===== src/rtl/hue_rgb_mapper.sv =====
// hue_rgb_mapper: pipelined hue+amplitude to RGB colour, optional gamma stage under HUE_RGB_GAMMA_EN.
module hue_rgb_mapper #(
  parameter int D       = 10,
  parameter int A       = 8,
  parameter int AMP_MIN = 8
) (
  input  logic         clk,
  input  logic         rst,
  input  logic [D-1:0] noteHue_i,
  input  logic [A-1:0] noteAmp_i,
  input  logic         start,
  input  logic         last_i,
  output logic [7:0]   red_o,
  output logic [7:0]   green_o,
  output logic [7:0]   blue_o,
  output logic         data_v,
  output logic         frameDone_o
);
  localparam logic [D:0] K1 = (D+1)'(341);
  localparam logic [D:0] K2 = (D+1)'(682);
  localparam logic [D:0] K3 = (D+1)'(1023);

  function automatic logic [7:0] scale(input logic [7:0] a, input logic [7:0] b);
    return 8'(({8'b0, a} * {8'b0, b}) >> 8);
  endfunction

  logic [7:0] amp8;
  generate
    if (A >= 8) begin : g_amp_wide
      assign amp8 = noteAmp_i[A-1 -: 8];
    end else begin : g_amp_narrow
      assign amp8 = 8'(noteAmp_i);
    end
  endgenerate

  logic [D:0] h;
  logic [7:0] ramp;
  logic       v1_q, l1_q, v2_q, l2_q, v3_q, l3_q;
  logic [1:0] sec_d, sec_q;
  logic [8:0] pos_d, pos_q;
  logic [7:0] amp1_d, amp1_q, amp2_q;
  logic [7:0] r2_d, g2_d, b2_d, r2_q, g2_q, b2_q;
  logic [7:0] r3_q, g3_q, b3_q;

  // Amplitude gating folds into a zero scale factor so stage 3 emits black.
  always_comb begin
    h      = {1'b0, noteHue_i};
    sec_d  = (h >= K3) ? 2'd0 : (h >= K2) ? 2'd2 : (h >= K1) ? 2'd1 : 2'd0;
    pos_d  = (h >= K3) ? 9'd0 : 9'((h >= K2) ? h - K2 : (h >= K1) ? h - K1 : h);
    amp1_d = (int'(noteAmp_i) < AMP_MIN) ? 8'd0 : amp8;
    ramp   = 8'(({1'b0, pos_q} + {pos_q, 1'b0}) >> 2);
    r2_d   = (sec_q == 2'd0) ? ~ramp : (sec_q == 2'd2) ? ramp : 8'd0;
    g2_d   = (sec_q == 2'd0) ? ramp : (sec_q == 2'd1) ? ~ramp : 8'd0;
    b2_d   = (sec_q == 2'd1) ? ramp : (sec_q == 2'd2) ? ~ramp : 8'd0;
  end

  always_ff @(posedge clk or posedge rst) begin
    if (rst) begin
      {v1_q, l1_q, v2_q, l2_q, v3_q, l3_q} <= '0;
      {sec_q, pos_q, amp1_q, amp2_q}       <= '0;
      {r2_q, g2_q, b2_q, r3_q, g3_q, b3_q} <= '0;
    end else begin
      v1_q   <= start;
      l1_q   <= start & last_i;
      sec_q  <= sec_d;
      pos_q  <= pos_d;
      amp1_q <= amp1_d;
      v2_q   <= v1_q;
      l2_q   <= l1_q;
      r2_q   <= r2_d;
      g2_q   <= g2_d;
      b2_q   <= b2_d;
      amp2_q <= amp1_q;
      v3_q   <= v2_q;
      l3_q   <= l2_q;
      if (v2_q) begin
        r3_q <= scale(r2_q, amp2_q);
        g3_q <= scale(g2_q, amp2_q);
        b3_q <= scale(b2_q, amp2_q);
      end
    end
  end

`ifdef HUE_RGB_GAMMA_EN
  logic       v4_q, l4_q;
  logic [7:0] r4_q, g4_q, b4_q;
  always_ff @(posedge clk or posedge rst) begin
    if (rst) begin
      {v4_q, l4_q, r4_q, g4_q, b4_q} <= '0;
    end else begin
      v4_q <= v3_q;
      l4_q <= l3_q;
      if (v3_q) begin
        r4_q <= scale(r3_q, r3_q);
        g4_q <= scale(g3_q, g3_q);
        b4_q <= scale(b3_q, b3_q);
      end
    end
  end
  assign {red_o, green_o, blue_o} = {r4_q, g4_q, b4_q};
  assign data_v      = v4_q;
  assign frameDone_o = l4_q;
`else
  assign {red_o, green_o, blue_o} = {r3_q, g3_q, b3_q};
  assign data_v      = v3_q;
  assign frameDone_o = l3_q;
`endif
endmodule


===== config.mk =====
export PLATFORM = ihp-sg13g2
export DESIGN_NAME = hue_rgb_mapper
export DESIGN_NICKNAME = d
export VERILOG_FILES = /design/src/rtl/hue_rgb_mapper.sv
export SDC_FILE = /design/constraint.sdc
export NUM_CORES = 1
export LEC_CHECK = 0
export BUFFER_PORTS_ARGS = -buffer_cell sg13g2_buf_2
export CAP_MARGIN = 15
export CORE_MARGIN = 20
export CORE_UTILIZATION = 67
export DETAILED_ROUTE_END_ITERATION = 7
export HOLD_SLACK_MARGIN = 0.06
export PLACE_DENSITY = 0.86
export SLEW_MARGIN = 20
export SYNTH_ARGS = -nofsm -noshare
export SYNTH_HDL_FRONTEND = slang
export SYNTH_SLANG_ARGS = --single-unit

===== constraint.sdc =====
create_clock -name clk -period 4.9 [get_ports clk]
set_input_delay 0.735 -clock clk [delete_from_list [all_inputs] [get_ports clk]]
set_output_delay 0.735 -clock clk [all_outputs]
set_load 0.1 [all_outputs]

==> impl_metrics.yaml, run 1 <==
power:
  cellLeakagePower_nw: 597
  p_per_area_mw_per_mm2: 267
  vdd_drop_max_mv: 6.14
worst_setup_path:
  cp_max_fo: 8
  path_cells: "buf_1 > buf_1 > buf_1 > nand2_1 > xor2_1 > xnor2_1 > xor2_1 > a21o_1 > nand3_1 > and2_1 > o21ai_1 > nand4_1 > a221oi_1 > a221oi_1 > nor4_2 > a22oi_1 > nand3_1 > xnor2_1 > mux2_1"
  worstPathRequired_ps: 5080
  crit_family: "simple AND/OR/NAND/NOR gates"
  cp.buffers_inverters: 3
  cp_slowest_cell: "a221oi_1"
  arrival_ps: 3570
  path_common_cell: "buf_1"
  critical_path_cell_count: 19
  reg2regPathDepth: 19
  critPathKind: "reg -> reg"
  end_kind: "register"
  slowest_delay_ps: 310
  startpoint_type: "register"
sta:
  clock-skew-final_ps: 5.44
  finalSetupViolCount: 0
  min_period_over_period: 0.692
  slew_violations: 0
  worst_pin_slew_ps: 388
  relSlewSlack: 0.845
  setup_ws_ps: 1510
  hold_viol: 0
  whs_ps: 190
  rsz0062_at_grt: "false"
  fmax_mhz: 295
  setup_tns_ps: 0
  fin_crit_ps: 3390
  drv_fanout: 1
global_route:
  first_global_vias: 9631
  track_usage: 0.105
  grt_first_pass_wirelength_um: 55900
  antenna_found_initial: 0
  grt_remaining_overflow: 0
  grt_start_max_net_pins: 17
cts:
  post_cts_resized: 0
  postCtsSetupBuffers: 0
  postCtsHoldBufs: 0
  cts_tree: "done"
  clk_pin_slew_ps: 30
  cts_inserted_buffers: 17
  clk_latency_ps: 300
  clock-sinks: 81
  cts_max_level: 4
  cts.path.max_buffers: 2
  root_buffer: "buf_8"
logic_synthesis:
  synth_cells: 1574
  netlist_top_cells_count: "nand2_1, xnor2_1, o21ai_1"
  ys_seq_elements: 81
  yosysTopAreaCell: "dfrbpq_1"
  netlist_area_mm2: 0.0190
  ys_types: 37
  yosysSeqAreaShare: 0.209
  yosysWarningCount: 1
  synth_most_common_cell: "nand2_1"
  syn_nets: 1596
  syn_avg_cell_area_um2: 12.1
  synth_area_leaders: "dfrbpq_1, xnor2_1, nand2_1"
  dominantRegCellSynth: "dfrbpq_1"
  synth_top_area_frac: 0.209
finish:
  post-route-util: 0.715
  area_growth_pct: 2.79
  drive_above_1_share: 0.0483
  regArea_mm2: 0.00397
  final_area_mm2: 0.0195
  n_fill_cell: 1337
  largest_register_ffs: 9
  multi_input_area_mm2: 0.0134
  regMostFlops: "pos_q"
  n_antenna_cell: 0
  nets: 1604
place:
  place_area_mm2: 0.0187
  gp_congestion: 0.506
  dpl.hpwl_um: 27000
  pre_cts_slack_ps: 1600
  numPortBuffers: 47
die:
  die_area_mm2: 0.0434
  rows: 43
  die_h_um: 208
  tapcell.inserted: 0
  die_w_um: 208
  ioPinCount: 48
  core_area_mm2: 0.0273
  start_util: 0.695
route:
  first_pass_iters: 5
  initialDrtViolationCount: 654
  ant_nets: 0
  wl_um: 34200
  routedLengthmetal2_um: 17800
  vias: 10200
  avgViaCountPerCell: 6.42
  wl_per_cell_um: 21.4
  drc_errors: 0
  dr_wl_metal4_um: 1930
  wl_metal3_um: 14400
worst_hold_path:
  hp-class: "reg -> reg"
  min_path_cells: 0
run:
  maxCapViolations: 0
status:
  outcome: "complete, but fails checks"
  violations: "fanout limit"
==> placed cells by master (no fill, tap or decap), drive strengths merged <==
master	count
nand3	42
nand2b	27
nor2b	31
a21o	27
nand3b	9
a221oi	15
o21ai	136
or2	44
nor4	9
buf	156
inv	58
and4	8
a21oi	99
or4	4
or3	9
nand4	36
and3	12
a22oi	29
nor3	14
nor2	133
mux2	39
nand2	264
and2	56
xnor2	188
dfrbpq	81
xor2	69
==> layout make-up <==
type / instances / area share
inverters: 43 / 0.0121
multi-input cells: 1300 / 0.686
clock inverters: 15 / 0.00418
repair buffers: 139 / 0.0561
clock buffers: 17 / 0.0384
flip-flops and latches: 81 / 0.203
==> report_power, final <==
part	internal (mW)	total (mW)	switching, mW
combinational	1.28	3.26	1.98
sequential	1.13	1.23	0.0968
clock	0.498	0.734	0.236
==> through the flow <==
stage / cells / power [mW]
2_1_floorplan: 1574 / 4.02
3_3_place_gp: 1563 / 4.32
3_5_place_dp: 1563 / 4.44
4_1_cts: 1595 / 5.21
5_1_grt: 1595 / 5.58
6_report: 1595 / 5.22
==> per-layer routing <==
| layer | part of all wire | vias to the layer above | global-route usage |
|---|---|---|---|
| Metal1 | - | 5278 | - |
| Metal2 | 0.52 | 4576 | 0.271 |
| Metal3 | 0.42 | 372 | 0.160 |
| Metal4 | 0.056 | 6 | 0.00165 |
| Metal5 | 0.0016 | - | 0 |
==> worst register-to-register path: stages, from the launching register on <==
cell and delay [ps]:
dfrbpq_1 250, buf_1 180, buf_1 210, buf_1 220, nand2_1 140, xor2_1 140, xnor2_1 130, xor2_1 180
a21o_1 130, nand3_1 180, and2_1 150, o21ai_1 100, nand4_1 170, a221oi_1 310, a221oi_1 260, nor4_2 170
a22oi_1 80, nand3_1 80, xnor2_1 100, mux2_1 100
==> cells by family (layout without fill, tap and decap cells) <==
logic type	Yosys count	in the layout	share of synthesized area
XOR/XNOR	257	257	0.197
buffers and inverters	193	214	0.0859
flip-flops	81	81	0.209
AO/OA/AOI/OAI	306	306	0.159
AND/OR/NAND/NOR	698	698	0.312
multiplexers	39	39	0.0374
==> worst paths after layout <==
kind	from	to	slack, ps
min in group asynchronous	rst	v1_q	830
max	amp2_q[3]	green_o[6]	1510
min reg2reg	amp1_q[0]	amp2_q[0]	190
min	amp1_q[0]	amp2_q[0]	190
max reg2reg	amp2_q[3]	green_o[6]	1510
max in group asynchronous	rst	g2_q[5]	3070
Note: power is estimated with default switching activity, not from simulation.
==> run 2, diff against run 1 <==
--- a/config.mk
+++ b/config.mk
@@ -5,13 +5,14 @@
 export SDC_FILE = /design/constraint.sdc
 export NUM_CORES = 1
 export LEC_CHECK = 0
+export ABC_AREA = 1
 export BUFFER_PORTS_ARGS = -buffer_cell sg13g2_buf_2
 export CAP_MARGIN = 15
 export CORE_MARGIN = 20
-export CORE_UTILIZATION = 67
+export CORE_UTILIZATION = 58
 export DETAILED_ROUTE_END_ITERATION = 7
 export HOLD_SLACK_MARGIN = 0.06
-export PLACE_DENSITY = 0.86
+export PLACE_DENSITY = 0.79
 export SLEW_MARGIN = 20
 export SYNTH_ARGS = -nofsm -noshare
 export SYNTH_HDL_FRONTEND = slang
==> constraint.sdc (replaced) <==
create_clock -name clk -period 2.7 [get_ports clk]
set_input_delay 0.405 -clock clk [delete_from_list [all_inputs] [get_ports clk]]
set_output_delay 0.405 -clock clk [all_outputs]
set_load 0.1 [all_outputs]
==> run 2 against run 1 <==
  * The flow still finishes with violations (fanout limit)
  * Hold slack better by 2.0 ps
  * Design area is 5.2% lower
  * Register-to-register slack worse by 1400 ps
  * Sequential share of layout area is 1.2 points higher
  * Non-clock buffer count is 27 higher
  * Clock-buffer cell count stayed put
  * Routed wire length is 15% lower
  * Clock power is 81% higher
  * Critical path type unchanged
  * Largest power group unchanged
==> impl_metrics.yaml, run 2 <==
status:
  outcome: "complete, but fails checks"
  violations: "fanout limit"
place:
  gp_congestion: 0.519
  pre_cts_slack_ps: 22.3
  numPortBuffers: 47
  place_inst: 1524
  dpl.hpwl_um: 22900
logic_synthesis:
  synth_most_common_cell: "nand2_1"
  netlist_top_cells_count: "nand2_1, inv_1, xnor2_1"
  yosysSeqAreaShare: 0.234
  synth_area_leaders: "dfrbpq_1, nand2_1, xnor2_1"
  yosysTopAreaCell: "dfrbpq_1"
  synth_cells: 1478
  synth_top_area_frac: 0.234
  yosysWarningCount: 1
  syn_nets: 1500
  dominantRegCellSynth: "dfrbpq_1"
  syn_avg_cell_area_um2: 11.5
  netlist_area_mm2: 0.0170
  ys_seq_elements: 81
  ys_types: 29
route:
  wl_um: 29100
  wl_per_cell_um: 18.0
  avgViaCountPerCell: 5.59
  first_pass_iters: 4
  drc_errors: 0
  vias: 9031
  ant_nets: 0
  initialDrtViolationCount: 448
power:
  vdd_drop_max_mv: 23.7
  p_per_area_mw_per_mm2: 486
  cellLeakagePower_nw: 709
  swShare: 0.427
  comb_power_share: 0.599
  switching_power_mw: 3.83
  sequentialPowerShare: 0.253
  p_int_mw: 5.15
  clkPwrFrac: 0.148
global_route:
  first_global_vias: 8177
  grt_first_pass_wirelength_um: 46500
  grt_start_max_net_pins: 17
  track_usage: 0.0841
  antenna_found_initial: 0
  grt_remaining_overflow: 0
finish:
  drive_above_1_share: 0.105
  area_growth_pct: 9.15
  final_common_cell: "nand2_1"
  stdcell_count: 1617
  regMostFlops: "pos_q"
  final_cell_mix: "nand2_1, inv_1, xnor2_1, nor2_1, buf_1"
  nets: 1626
  post-route-util: 0.653
  n_antenna_cell: 0
  largest_register_ffs: 9
sta:
  setup_ws_ps: 100
  clock-skew-final_ps: 5.08
  hold_viol: 0
  min_period_over_period: 0.963
  finalSetupViolCount: 0
  rsz0062_at_grt: "true"
  worst_pin_slew_ps: 285
  slew_violations: 0
  fmax_mhz: 385
  relSlewSlack: 0.886
  drv_fanout: 1
  fin_crit_ps: 2600
worst_setup_path:
  arrival_ps: 2780
  cp_max_fo: 7
  startpoint: "amp2_q[6]"
  startpoint_type: "register"
  r2r-start: "amp2_q[6]"
  end_kind: "register"
  worstPathRequired_ps: 2880
  rrSetupSlack_ps: 100
  timing.rr.end: "red_o[6]"
  crit_path_end: "red_o[6]"
  reg2regPathDepth: 24
  critPathKind: "reg -> reg"
cts:
  clk_latency_ps: 300
  cts_tree: "done"
  clk_pin_slew_ps: 30
  cts_inserted_buffers: 17
  postCtsHoldBufs: 0
  cts.path.max_buffers: 2
  root_buffer: "buf_8"
  cts_max_level: 4
  clock-sinks: 81
die:
  start_util: 0.598
  ioPinCount: 48
  die_h_um: 211
  rows: 44
  core_area_mm2: 0.0283
  tapcell.inserted: 0
  die_w_um: 211
  die_area_mm2: 0.0445
worst_hold_path:
  hp-class: "reg -> reg"
  min_from: "amp1_q[0]"
run:
  maxCapViolations: 0
==> run 2: timing repair <==
item                                    4_1_cts  5_1_grt
resized for setup                             0       67
endpoints found under the setup margin        0       14
setup buffers                                 0       62
==> run 2: layout make-up <==
cell class,instances,area (um2)
repair buffers,166,1470
flip-flops and latches,81,3990
fillers,1535,9830
clock buffers,17,749
clock inverters,15,81.6
multi-input cells,1161,11200
inverters,177,965
==> run 2: critical path, cell delays in order, from the launching register on <==
cell	delay, ps
dfrbpq_2	250
buf_1	100
nand2_2	60
xnor2_1	120
xnor2_1	150
xnor2_1	160
xnor2_1	160
xnor2_1	170
xnor2_1	150
xor2_1	170
xor2_1	160
xor2_1	190
nand2_2	80
nand2_2	40
nand2_2	50
nand2_2	50
nand2_2	50
nand2_2	50
nand2_2	50
nand2_2	40
nand2_2	60
nand2_2	40
nand2_2	50
nand3_1	60
nand2_1	60
==> run 2: metrics by stage <==
step	TNS [ps]	area, um2	hold WS (ps)	total power [mW]
final	0	18500	192	8.99
after global placement	0	17000	184	7.14
after floorplan	0	17000	184	6.63
after detailed placement	0	17000	184	7.32
after global routing	-1270	18500	157	9.65
after CTS	0	17800	180	8.68
==> run 2: worst min-delay path by stage <==
stage / to / slack, ps / depth (start not counted)
2_1_floorplan: amp2_q[0] / 180 / 0
3_3_place_gp: frameDone_o / 180 / 0
3_5_place_dp: frameDone_o / 180 / 0
4_1_cts: amp1_q[4] / 180 / 1
5_1_grt: amp1_q[4] / 160 / 1
6_report: amp2_q[0] / 190 / 0
==> run 2: cells by family (layout without fill, tap and decap cells) <==
logic type | count (synthesis) | count (layout) | share of synthesized area
flip-flops | 81 | 81 | 0.234
AND/OR/NAND/NOR | 726 | 726 | 0.342
AO/OA/AOI/OAI | 197 | 197 | 0.111
XOR/XNOR | 238 | 238 | 0.204
buffers and inverters | 236 | 375 | 0.109
==> run 2: per-layer routing <==
layer | track usage | wire, um | share of wire
Metal3 | 0.125 | 11500 | 0.39
Metal2 | 0.223 | 16300 | 0.56
Metal4 | 0 | 1330 | 0.046
Metal5 | 0 | 0 | 0
==> run 2: power by group through the flow <==
stage / clock network (mW) / logic (mW) / registers [mW]
after floorplan: 0 / 4.00 / 2.63
after detailed placement: 0 / 5.04 / 2.28
after global routing: 1.41 / 5.93 / 2.31
after CTS: 1.35 / 5.06 / 2.27
final: 1.33 / 5.38 / 2.28
after global placement: 0 / 4.87 / 2.27
==> run 3, diff against run 2 <==
--- a/config.mk
+++ b/config.mk
@@ -6,13 +6,14 @@
 export NUM_CORES = 1
 export LEC_CHECK = 0
 export ABC_AREA = 1
-export BUFFER_PORTS_ARGS = -buffer_cell sg13g2_buf_2
+export BUFFER_PORTS_ARGS = -buffer_cell sg13g2_buf_4
 export CAP_MARGIN = 15
 export CORE_MARGIN = 20
 export CORE_UTILIZATION = 58
 export DETAILED_ROUTE_END_ITERATION = 7
 export HOLD_SLACK_MARGIN = 0.06
 export PLACE_DENSITY = 0.79
+export SKIP_CTS_REPAIR_TIMING = 1
 export SLEW_MARGIN = 20
 export SYNTH_ARGS = -nofsm -noshare
 export SYNTH_HDL_FRONTEND = slang
==> run 3 against run 2 <==
  * The run still ends with fanout limit unresolved
  * Flip-flop and latch count did not move
  * Non-clock buffer count fell by 1
  * Sequential share of layout area fell by 0.32 points
  * Largest power group unchanged
  * Highest routed layer is now Metal5
==> impl_metrics.yaml, run 3 (same netlist as run 2, synthesis figures left out) <==
status:
  outcome: "complete, but fails checks"
  violations: "fanout limit"
sta:
  setup_tns_ps: 0
  relSlewSlack: 0.885
  hold_viol: 0
  slew_violations: 0
  min_period_over_period: 0.951
  fmax_mhz: 390
  clock-skew-final_ps: 7.24
  drv_fanout: 1
  setup_ws_ps: 133
  fin_crit_ps: 2570
  finalSetupViolCount: 0
  worst_pin_slew_ps: 290
  rsz0062_at_grt: "true"
cts:
  cts.path.max_buffers: 2
  clock-sinks: 81
  clk_pin_slew_ps: 30
  root_buffer: "buf_8"
  cts_max_level: 4
  clk_latency_ps: 300
  cts_inserted_buffers: 17
  cts_tree: "done"
global_route:
  first_global_vias: 8231
  track_usage: 0.0838
  antenna_found_initial: 0
  grt_first_pass_wirelength_um: 46100
  grt_start_max_net_pins: 17
  grt_remaining_overflow: 0
worst_setup_path:
  startpoint_type: "register"
  cp_max_fo: 8
  worstPathRequired_ps: 2870
  path_common_cell: "buf_1"
  critPathKind: "reg -> reg"
  cp.buffers_inverters: 10
  end_kind: "register"
  startpoint: "amp2_q[5]"
  r2r-start: "amp2_q[5]"
  arrival_ps: 2740
  critical_path_cell_count: 22
  crit_family: "XOR/XNOR gates"
  slowest_delay_ps: 230
  path_cells: "buf_8 > buf_4 > nand2_2 > nor2_1 > xnor2_1 > xnor2_1 > xnor2_1 > xor2_1 > xnor2_1 > xnor2_1 > or2_1 > buf_1 > buf_1 > buf_1 > buf_1 > buf_1 > buf_1 > buf_1 > buf_1 > nand2_1 > xor2_1 > a21oi_1"
  reg2regPathDepth: 22
  cp_slowest_cell: "dfrbpq_2"
die:
  die_h_um: 211
  die_w_um: 211
  die_area_mm2: 0.0445
  tapcell.inserted: 0
  ioPinCount: 48
  core_area_mm2: 0.0283
  rows: 44
  start_util: 0.598
finish:
  final_area_mm2: 0.0188
  largest_register_ffs: 9
  final_common_cell: "nand2_1"
  regMostFlops: "pos_q"
  nets: 1625
  final_cell_mix: "nand2_1, inv_1, xnor2_1, nor2_1, buf_1"
  drive_above_1_share: 0.104
  n_antenna_cell: 0
  area_growth_pct: 10.7
route:
  first_pass_iters: 5
  avgViaCountPerCell: 5.57
  wl_per_cell_um: 18.1
  initialDrtViolationCount: 398
  ant_nets: 0
  routedLengthmetal2_um: 16300
  dr_wl_metal4_um: 1480
  wl_metal3_um: 11500
  drc_errors: 0
  wl_um: 29200
  vias: 8995
worst_hold_path:
  min_from: "l1_q"
  hp-class: "reg -> reg"
  min_path_cells: 0
place:
  gp_congestion: 0.517
  place_area_mm2: 0.0173
  numPortBuffers: 47
  pre_cts_slack_ps: 78.0
  dpl.hpwl_um: 22800
power:
  vdd_drop_max_mv: 9.21
  p_per_area_mw_per_mm2: 484
  cellLeakagePower_nw: 708
run:
  maxCapViolations: 0
## run 3: metrics by stage
step                      utilization  power, mW  std cells  hold WS (ps)
after global placement          0.609       7.24       1527           184
after detailed placement        0.609       7.37       1527           184
after floorplan                     -       6.63       1478           184
final                           0.662       9.08       1616           192
after CTS                       0.638       8.74       1559           175
after global routing            0.662       9.73       1616           162
## run 3: worst paths after layout
check                       endpoint  slack [ps]
min in group asynchronous       l1_q         500
min                             l2_q         190
max                        blue_o[0]         130
min reg2reg                     l2_q         190
max in group asynchronous  amp1_q[4]        1500
max reg2reg                blue_o[0]         130
## run 3: layout make-up
type / count / area [um2]
clock buffers: 17 / 749
clock inverters: 15 / 81.6
fillers: 1494 / 9580
inverters: 177 / 963
multi-input cells: 1161 / 11300
flip-flops and latches: 81 / 3990
repair buffers: 165 / 1720
## run 3: worst register-to-register path, delay by kind of cell, from the launching register on
family / cells / stage delay [ps]
buf+inv: 10 / 770
simple gates: 4 / 370
compound gates: 1 / 60
flops: 1 / 230
xor+xnor: 7 / 1040
## run 3: power by group
group | switching, mW | internal, mW | total, mW
combinational | 3.15 | 2.30 | 5.45
sequential | 0.241 | 2.04 | 2.28
clock | 0.434 | 0.903 | 1.34
## run 3: metal layers
layer   part of all wire  vias to the layer above  GRT usage
Metal5           0.00027                        -          0
Metal4             0.051                        4          0
Metal3              0.39                      273      0.126
Metal2              0.56                     3823      0.220
Metal1                 -                     4895          -
